[src/rtl/priority_encoder_pkg.sv]
// Shared sizing and result type for the 4-input registered priority encoder.
package priority_encoder_pkg;
    localparam int NUM_REQ = 4;
    localparam int IDX_W   = 2;

    typedef struct packed {
        logic               valid;
        logic [IDX_W-1:0]   idx;
        logic [NUM_REQ-1:0] grant;
    } enc_result_t;
endpackage

[src/rtl/priority_encoder_core.sv]
// Combinational priority encoder: highest-numbered asserted request wins.
module prio_enc_core #(
    parameter int WIDTH = 4,
    localparam int IDX_W = (WIDTH > 1) ? $clog2(WIDTH) : 1
) (
    input  logic [WIDTH-1:0] req,
    output logic [IDX_W-1:0] idx,
    output logic             any,
    output logic [WIDTH-1:0] grant
);
    // Scanning upward and overwriting lets the highest set bit win.
    always_comb begin
        idx   = '0;
        grant = '0;
        for (int i = 0; i < WIDTH; i++) begin
            if (req[i]) begin
                idx   = IDX_W'(i);
                grant = '0;
                grant[i] = 1'b1;
            end
        end
        any = |req;
    end
endmodule

[src/rtl/priority_encoder.sv]
// Registered 4-to-2 priority encoder with one-hot grant and capture enable.
module priority_encoder
    import priority_encoder_pkg::*;
(
    input  logic               clk,
    input  logic               rst_n,
    input  logic               en,
    input  logic               d3,
    input  logic               d2,
    input  logic               d1,
    input  logic               d0,
    output logic               y1,
    output logic               y0,
    output logic               valid,
    output logic [NUM_REQ-1:0] grant
);
    logic [NUM_REQ-1:0] req;
    enc_result_t        nxt;
    enc_result_t        res;

    assign req = {d3, d2, d1, d0};

    prio_enc_core #(.WIDTH(NUM_REQ)) u_core (
        .req   (req),
        .idx   (nxt.idx),
        .any   (nxt.valid),
        .grant (nxt.grant)
    );

    always_ff @(posedge clk) begin
        if (!rst_n)
            res <= '0;
        else if (en)
            res <= nxt;
    end

    assign y1    = res.idx[1];
    assign y0    = res.idx[0];
    assign valid = res.valid;
    assign grant = res.grant;
endmodule

[config.mk]
export PLATFORM = asap7
export DESIGN_NAME = priority_encoder
export DESIGN_NICKNAME = d
export VERILOG_FILES = /design/src/rtl/priority_encoder_pkg.sv /design/src/rtl/priority_encoder_core.sv /design/src/rtl/priority_encoder.sv
export SDC_FILE = /design/constraint.sdc
export NUM_CORES = 1
export LEC_CHECK = 0
export BUFFER_PORTS_ARGS = -buffer_cell BUFx2_ASAP7_75t_R
export CORE_AREA = 2 2 6.1 6.3
export CORNER = TC
export CTS_BUF_LIST = BUFx2_ASAP7_75t_R
export CTS_CLUSTER_DIAMETER = 50
export DETAILED_ROUTE_END_ITERATION = 10
export DIE_AREA = 0 0 8.1 8.3
export MAX_ROUTING_LAYER = M5
export PLACE_DENSITY = 0.64
export REMOVE_ABC_BUFFERS = 1
export SLEW_MARGIN = 20
export SYNTH_ARGS = -nofsm -noshare
export SYNTH_HDL_FRONTEND = slang
export SYNTH_HIERARCHICAL = 1
export SYNTH_MINIMUM_KEEP_SIZE = 0
export SYNTH_SLANG_ARGS = --single-unit
export TNS_END_PERCENT = 100
[constraint.sdc]
# times in ps, capacitances in fF
create_clock -name clk -period 130 [get_ports clk]
set_input_delay 13 -clock clk [delete_from_list [all_inputs] [get_ports clk]]
set_output_delay 13 -clock clk [all_outputs]
set_load 1 [all_outputs]
[Word level (Yosys, flattened, before mapping)]
Cells that the tools add are included.
Storage, ports and cells
  bits in registers: 7
  output and inout port bits: 7
Cells by class
  muxes and demuxes: 7
  reductions and logical operators: 1
Operators by type and width (count)
  2-bit 2-to-1 mux: 3
  4-bit 2-to-1 mux: 1
  4-bit OR reduction: 1
  3-bit 2-to-1 mux: 1
  1-bit 2-to-1 mux: 2

[Longest topological paths before layout]
Gate-level depths: netlist of the first run.
  word-level depth: 4
  gate-level depth with buffers: 4
  depth with buffers taken out: 4

[Hierarchy]
Netlist of the first run, hierarchy kept.
By module, submodules not included
  priority_encoder: times used 1, cells an instance 36, area each 4.432 sq um
  prio_enc_core: times used 1, cells an instance 10, area each 0.860 sq um

[Worst setup path after synthesis of the first run]
OpenSTA, ideal clock, no wires.
  path type: input to register
  start: input d2
  end: register res, in the netlist grant[0]
  setup time: 17.5 ps
  data arrival time: 87.3 ps
  required time: 112.5 ps
  slack: 25.2 ps
  cell stages on the path: 4
  path buffers: 0
  path through: NOR2x2 > AND3x2 > AND2x2 > OA21x2
RTL lines
  start: declaration: line priority_encoder.sv:9  | input logic d2,
  end signal: assignment: line priority_encoder.sv:34  | res <= nxt;
  end: declaration: line priority_encoder.sv:19  | enc_result_t res;

[Final worst setup path of the first run]
  start: register res, in the netlist y0
  end: output y0
RTL lines
  end: declaration: line priority_encoder.sv:13  | output logic y0,
No word-level cell between the ends.

==> results of run 1 <==
-- power breakdown --
| part | internal (W) | leakage [nW] | total [W] | switching (W) |
|---|---|---|---|---|
| Sequential | 0.0000673 | 1.57 | 0.0000689 | 0.00000162 |
| Clock | 0.0000309 | 0.273 | 0.0000539 | 0.0000230 |
| Combinational | 0.0000180 | 5.73 | 0.0000306 | 0.0000126 |
-- cell type report --
cell class                      count  area (um2)  share of cell area [%]
Multi-Input combinational cell     27        2.60                    32.5
Inverter                           10       0.437                    5.47
Tap cell                           30       0.875                    10.9
Timing Repair Buffer               21        1.75                    21.9
Sequential cell                     7        2.04                    25.5
Clock buffer                        4       0.292                    3.65
-- stage by stage --
stage	setup WS, ps	cell area (um2)
floorplan	25.2	5.07
global placement	-3.20	6.98
detailed placement	-4.58	6.98
CTS	-4.51	7.99
global route	-10.3	7.99
finish	-4.12	7.99
-- cell usage after synthesis --
library cell	count
NOR2x1	7
DFFHQNx1	7
BUFx2	1
BUFx6f	1
AND3x2	1
OA21x2	7
OAI21x1	1
NOR2x2	1
AND2x2	9
OR4x2	1
INVx1	10
-- layer usage --
layer / up-vias / GRT usage [%] / part of all wire (%)
M7: - / - / 0
M6: 0 / - / 0
M5: 0 / 1.62 / 7.6
M4: 9 / 2.10 / 17
M3: 22 / 2.74 / 34
M2: 180 / 3.37 / 39
M1: 182 / - / -
-- cell families after synthesis --
group,after synthesis,synth area share (%)
simple gates,19,33.3
buf+inv,12,12.4
compound gates,8,15.7
flops,7,38.6
-- path summary, 6_finish.rpt --
check | to | from | slack (ps) | depth (start not counted)
hold reg to reg | grant[1] | grant[1] | 85 | 3
setup reg to reg | y0 | y0 | 10 | 3
setup / recovery | y0 | y0 | -4 | 2
hold / removal | y0 | rst_n | 4 | 2
-- flip-flops by register name, indices dropped and copies added, names as in the netlist --
register	cells
y0	1
y1	1
valid	1
grant	4
-- repair_timing --
action,4_1_cts,5_1_grt
resized for setup,7,0
setup buffers,7,0
endpoints found under the setup margin,7,7
-- layout by cell type, fill, tap and decap left out --
cell type and instances:
DFFHQNx1 7, BUFx2 10, OA21x2 7, NOR2x2 1
AND3x2 1, INVx1 10, AND2x2 9, OAI21x1 1
NOR2x1 7, BUFx3 15, OR4x2 1
-- critical path: cells and delay by family, from the launching register on --
kind | cells | cell delay (ps)
buffers and inverters | 2 | 30
flip-flops | 1 | 54
==> flow_summary_export.csv, run 1 <==
group,metric,value,unit
run_status,status,"complete, but fails checks",
run_status,violations,"setup timing",
power,power,0.000153,W
timing,clock-skew-final,0,ps
routing,drc_errors,0,
power,pwr_density_cell,19200,nW/um2
synth,synth.distinct_cells,11,
critical_path,cpPeakStageDelay,54,ps
layout,n_fill_cell,100,
floorplan,die_h,8.30,um
clock_tree,cts.sinks,7,
global_route,grt_use_total,2.51,%
timing,fin_crit_sh,103,%
layout,final_cells,99,
critical_path,worst_ep_required_time,117,ps
min_path,min_path_type,"in -> reg",
clock_tree,path_clk_slew,15,ps
critical_path,arrival,121,ps
synth,syn_inst,46,
critical_path,cpMaxStageDelayCell,"DFFHQNx1",
place,dpl.cell_count,88,
synth,netlist.area_leader.share,38.6,%
floorplan,initial_core_util,32.7,%
floorplan,ioPinCount,14,
clock_tree,hold_buffers,0,
layout,fin_nets,77,
global_route,overflow,0,
routing,m2Wirelength,36,um
timing,tightestPinTransition,58.3,ps
timing,rsz0062_at_grt,"yes",
clock_tree,ctsLongestPathBuffers,2,
synth,yosys_warnings,33,
routing,route.m4.wl,16,um
routing,wire_per_inst,0.929,um
floorplan,die_w,8.10,um
routing,wirelength,92,um
job,max-cap-violations,0,
critical_path,cp_cell_sequence,"INVx1, BUFx3",
routing,wl_m3,31,um
timing,finalSetupViolCount,7,
timing,slew-limit-headroom,81.8,%
critical_path,crit_fanout,2,
global_route,grt_first_pass_wirelength,159,um
critical_path,cp-start-kind,"flip-flop",
timing,whs,4.14,ps
synth,ys_top_cells_by_area,"DFFHQNx1, AND2x2, OA21x2",
clock_tree,h-tree-depth,1,
timing,drv_slew,0,
critical_path,cp-end-kind,"output pin",
synth,syn_area,5.29,um2
place,globalplace.congestion,0.520,
layout,layout-drive-gt1-share,63.8,%
global_route,grt_max_degree,15,
floorplan,core_area,16.2,um2
place,hpwl,77.9,um
power,irDropWorstVdd,0.00385,V
floorplan,rows,15,
clock_tree,cts_made_buffers,3,
critical_path,path_class,"reg -> out",
power,p_leak,7.57,nW
synth,ys_seq_elements,7,
synth,ys_seq_area_share,38.6,%
timing,finalCriticalPeriod,134,ps
global_route,grt_pass1_vias,403,
timing,hold_viol,0,
timing,achievable-frequency,7.46,GHz
routing,avgViaCountPerCell,3.97,
place,portBuffers,13,
routing,ant_nets,0,
timing,setup_ws,-4.12,ps
routing,vias,393,
clock_tree,root_buffer,"BUFx2",
clock_tree,cts_tree,"built",
layout,final_util,49.4,%
clock_tree,insertion_delay,36,ps
synth,syn_avg_cell_area,0.115,um2
routing,drtIter0Drc,18,
synth,post-synth-top-area-cell,"DFFHQNx1",
routing,drtPass1Iterations,2,
timing,fin_tns_setup,-17.4,ps
layout,syn2layout_area_growth,51.0,%
floorplan,die_area,67.2,um2
layout,diodes,0,
(Power assumes the default switching activity.)
==> run 2: changes to the inputs <==
Settings changed: CELL_PAD_IN_SITES_DETAIL_PLACEMENT set to 0, CELL_PAD_IN_SITES_GLOBAL_PLACEMENT set to 2, CORE_AREA 2 2 6.1 6.3 to not set, CORE_MARGIN set to 2, CORE_UTILIZATION set to 30, DIE_AREA 0 0 8.1 8.3 to not set, PLACE_DENSITY 0.64 to 0.88.
==> run 2 against run 1 <==
The flow still finishes with violations (setup timing). Total power about the same. Via count shrank 1.0%. Flip-flop and latch count unchanged. Hold slack gained 0.44 ps. First-iteration DRC count decreased by 33%. Global-route usage about the same. Critical endpoint unchanged. Clock-buffer cell count unchanged. Clock skew stayed put. Final area fell by 1.8%. Worst setup slack better by 0.56 ps. Final cell count shrank 3.0%. Die area about the same.
==> flow_summary_export.csv, run 2 (synthesis results as in run 1) <==
group,metric,value,unit
routing,wirelength,96,um
critical_path,r2r-end,"y0",
run_status,violations,"setup timing",
power,p_leak,7.47,nW
min_path,hold_start,"rst_n",
timing,fin_crit_sh,103,%
routing,vias,389,
timing,setup_ws,-3.56,ps
timing,hold_viol,0,
critical_path,worst_ep_required_time,117,ps
job,max-cap-violations,0,
layout,layout_commonest_cell,"BUFx3",
critical_path,cp-start-kind,"flip-flop",
routing,avgViaCountPerCell,4.05,
critical_path,path_buf_inv,2,
layout,most-common-layout-cells,"BUFx3, INVx1, BUFx2",
routing,wire_per_inst,1.00,um
place,portBuffers,13,
power,irDropWorstVdd,0.00412,V
floorplan,core_area,15.5,um2
place,dpl.cell_count,85,
floorplan,initial_core_util,34.1,%
routing,drtIter0Drc,12,
min_path,whs_path_depth,2,
min_path,hold_path_end,"valid",
routing,drc_errors,0,
power,pwr_density_cell,19500,nW/um2
run_status,status,"complete, but fails checks",
global_route,grt_max_degree,15,
critical_path,critPathTopFamily,"flip-flops",
clock_tree,ctsLongestPathBuffers,2,
layout,final_cells,96,
critical_path,cpPeakStageDelay,54,ps
global_route,overflow,0,
critical_path,crit_fanout,2,
critical_path,arrival,121,ps
min_path,min_path_type,"in -> reg",
critical_path,cp-end-kind,"output pin",
timing,achievable-frequency,7.49,GHz
floorplan,rows,14,
floorplan,ioPinCount,14,
clock_tree,cts_made_buffers,3,
place,globalplace.congestion,0.522,
layout,diodes,0,
clock_tree,root_buffer,"BUFx2",
layout,layout-drive-gt1-share,63.2,%
timing,finalCriticalPeriod,134,ps
timing,finalSetupViolCount,7,
timing,clock-skew-final,0,ps
floorplan,die_w,8.20,um
clock_tree,path_clk_slew,16,ps
global_route,use_m2,3.57,%
critical_path,r2r_setup_slack,11,ps
critical_path,worstReg2RegStart,"y0",
global_route,busiest_layer,"M2",
layout,fin_nets,76,
clock_tree,h-tree-depth,1,
timing,rsz0062_at_grt,"yes",
critical_path,cpMaxStageDelayCell,"DFFHQNx1",
timing,slew-limit-headroom,81.7,%
layout,final_util,50.6,%
global_route,grt_use_total,2.55,%
routing,wl_m3,40,um
place,hpwl,76.8,um
critical_path,path_class,"reg -> out",
clock_tree,insertion_delay,36,ps
routing,route.m4.wl,10,um
layout,n_fill_cell,102,
critical_path,reg2reg_depth,3,
power,power,0.000153,W
timing,tightestPinTransition,58.5,ps
clock_tree,cts_tree,"built",
routing,ant_nets,0,
floorplan,die_area,67.2,um2
critical_path,cp_cell_sequence,"INVx1, BUFx3",
place,preCtsSetupSlack,-5.43,ps
layout,largest_reg_flops,4,
global_route,grt_pass1_vias,379,
routing,drtPass1Iterations,2,
global_route,grt_first_pass_wirelength,165,um
clock_tree,cts.sinks,7,
global_route,m4_usage,1.03,%
global_route,m3_usage,3.30,%
clock_tree,hold_buffers,0,
timing,drv_slew,0,
routing,m2Wirelength,35,um
layout,syn2layout_area_growth,48.2,%
floorplan,die_h,8.20,um
[run 2: cell type report]
class | count | area, um2 | share of cell area (%)
Clock buffer | 4 | 0.292 | 3.72
Inverter | 10 | 0.437 | 5.58
Multi-Input combinational cell | 27 | 2.60 | 33.1
Sequential cell | 7 | 2.04 | 26.0
Tap cell | 28 | 0.816 | 10.4
Timing Repair Buffer | 20 | 1.66 | 21.2
[run 2: power by group]
part	internal, W	switching, W
Clock	0.0000310	0.0000235
Combinational	0.0000175	0.0000125
Sequential	0.0000673	0.00000158
[run 2: how the worst max path moves through the flow]
stage / start / end / slack (ps) / depth (start not counted)
floorplan: d2 / grant[0] / 25 / 4
global placement: d2 / grant[0] / -5 / 5
detailed placement: d2 / grant[0] / -5 / 5
CTS: y0 / y0 / -5 / 2
global route: y0 / y0 / -9 / 2
finish: y0 / y0 / -4 / 2
[run 2: timing repair]
item                                    in CTS  in global routing
endpoints found under the setup margin       7                  7
gates resized for setup                      7                  0
setup buffers                                7                  0
[run 2: routing by layer]
| layer | part of all wire (%) | vias to the layer above |
|---|---|---|
| M3 | 42 | 16 |
| M6 | 0 | 0 |
| M1 | - | 180 |
| M7 | 0 | - |
| M2 | 36 | 183 |
| M5 | 9.4 | 0 |
| M4 | 10 | 10 |
[run 2: per-stage QoR]
stage               setup TNS (ps)  cell area [um2]  hold WS, ps
finish                       -17.6             7.84         4.58
global route                 -52.8             7.84         3.34
CTS                          -24.4             7.84         4.12
detailed placement           -6.07             6.84         45.9
global placement             -5.15             6.84         46.0
floorplan                        0             5.07         16.1
==> run 3: changes to the inputs <==
==> constraint.sdc (replaced) <==
# times in ps, capacitances in fF
create_clock -name clk -period 130 [get_ports clk]
set_input_delay 19.5 -clock clk [delete_from_list [all_inputs] [get_ports clk]]
set_output_delay 19.5 -clock clk [all_outputs]
set_load 1 [all_outputs]
==> run 3 against run 2 <==
The flow still finishes with violations (setup timing). Hold slack better by 6.5 ps. Total power is 1.0% higher. Via count is 4.6% higher. Worst setup slack worse by 6.5 ps. Global-route usage hardly changed. Sequential share of layout area is 0.84 points lower. Combinational power is 5% higher. Register-to-register slack worse by 14 ps. Critical path depth stayed put. Routed wire length is 2.1% higher. Clock-buffer cell count stayed put. Flip-flop and latch count stayed put.
==> flow_summary_export.csv, run 3 (synthesis results as in run 1) <==
group,metric,value,unit
layout,diodes,0,
layout,fin_area,8.11,um2
timing,finalSetupViolCount,10,
layout,layout-drive-gt1-share,64.8,%
critical_path,r2r_setup_slack,-3,ps
timing,fin_crit_sh,108,%
place,portBuffers,13,
critical_path,path_class,"reg -> out",
layout,largest_reg_flops,4,
layout,most-common-layout-cells,"BUFx3, INVx1, BUFx2",
timing,tightestPinTransition,57.5,ps
global_route,grt_pass1_vias,380,
global_route,grt_max_degree,15,
routing,ant_nets,0,
power,p_leak,7.99,nW
clock_tree,ctsLongestPathBuffers,2,
job,max-cap-violations,0,
layout,n_fill_cell,99,
timing,achievable-frequency,7.14,GHz
clock_tree,cts_made_buffers,3,
timing,rsz0062_at_grt,"yes",
min_path,min_path_type,"in -> reg",
clock_tree,cts_tree,"built",
power,irDropWorstVdd,0.00412,V
clock_tree,path_clk_slew,15,ps
routing,wl_m3,40,um
critical_path,reg2reg_depth,4,
timing,finalCriticalPeriod,140,ps
critical_path,arrival,121,ps
routing,drtPass1Iterations,2,
critical_path,cp-end-kind,"output pin",
routing,drc_errors,0,
routing,wirelength,98,um
min_path,hold_start,"rst_n",
critical_path,crit_fanout,2,
place,preCtsSetupSlack,-11.9,ps
layout,syn2layout_area_growth,53.2,%
place,dpl.cell_count,85,
critical_path,worstReg2RegStart,"grant[2]",
clock_tree,root_buffer,"BUFx2",
routing,drtIter0Drc,5,
layout,multi_input_area,2.60,um2
floorplan,rows,14,
global_route,overflow,0,
layout,final_util,52.3,%
timing,drv_slew,0,
timing,hold_viol,0,
min_path,whs_path_depth,2,
global_route,grt_first_pass_wirelength,164,um
clock_tree,cts.sinks,7,
clock_tree,insertion_delay,36,ps
routing,avgViaCountPerCell,4.11,
min_path,hold_path_end,"valid",
floorplan,core_area,15.5,um2
clock_tree,hold_buffers,0,
routing,wire_per_inst,0.990,um
routing,vias,407,
critical_path,cp-start-kind,"flip-flop",
floorplan,die_w,8.20,um
place,globalplace.congestion,0.522,
run_status,status,"complete, but fails checks",
routing,route.m4.wl,10,um
place,place_area,6.84,um2
critical_path,r2r-end,"grant[2]",
routing,m2Wirelength,37,um
timing,clock-skew-final,0,ps
layout,fin_nets,79,
floorplan,die_area,67.2,um2
floorplan,die_h,8.20,um
power,power,0.000155,W
timing,setup_ws,-10.1,ps
timing,slew-limit-headroom,82.0,%
place,hpwl,76.8,um
layout,final_cells,99,
layout,layout_commonest_cell,"BUFx3",
run_status,violations,"setup timing",
global_route,grt_use_total,2.51,%
power,pwr_density_cell,19100,nW/um2
clock_tree,h-tree-depth,1,
floorplan,initial_core_util,34.1,%
critical_path,worst_ep_required_time,111,ps
layout,seqCellArea,2.04,um2
floorplan,ioPinCount,14,
==> run 3: cell types whose count changed in the layout (fill, tap and decap cells not counted), sizes merged <==
cell / before / now
BUF: 24 / 27
==> run 3: what timing repair did <==
| item | in CTS | in global routing |
|---|---|---|
| setup buffers | 7 | 3 |
| gates cloned | 0 | 0 |
| gates resized for setup | 7 | 0 |
| setup endpoints to repair | 7 | 7 |
==> run 3: power breakdown <==
part / internal, W / switching (W)
clock: 0.0000310 / 0.0000234
sequential: 0.0000673 / 0.00000159
combinational: 0.0000188 / 0.0000128
total: 0.000117 / 0.0000378
==> run 3: worst max path at each step <==
stage,depth (start not counted),slack [ps],to,start
6_report,2,-10,y0,y0
5_1_grt,2,-15,y0,y0
4_1_cts,2,-11,y0,y0
3_5_place_dp,5,-12,grant[0],d2
3_3_place_gp,5,-11,grant[0],d2
2_1_floorplan,4,19,grant[0],d2
==> run 3: critical path: stages, from the launching register on <==
cell and delay, ps:
DFFHQNx1 54, INVx1 12, BUFx3 18
==> run 3: metrics by stage <==
step,hold WS [ps],setup TNS [ps]
final,11.0,-71.0
after global routing,9.84,-113
after CTS,10.6,-70.1
after detailed placement,52.4,-27.5
after global placement,52.5,-27.1
after floorplan,22.6,0
==> run 3: layer usage <==
layer / share of wire [%] / GRT usage [%] / up-vias
M1: - / - / 186
M7: 0 / - / -
M4: 10 / 0.967 / 10
M3: 41 / 3.16 / 16
M6: 0 / - / 0
M5: 10 / 2.08 / 0
M2: 38 / 3.46 / 195
==> run 3: area by class of cell <==
class | instances | share of cell area, %
Inverter | 10 | 5.40
Clock buffer | 4 | 3.60
Tap cell | 28 | 10.1
Timing Repair Buffer | 23 | 23.7
Sequential cell | 7 | 25.2
Multi-Input combinational cell | 27 | 32.0
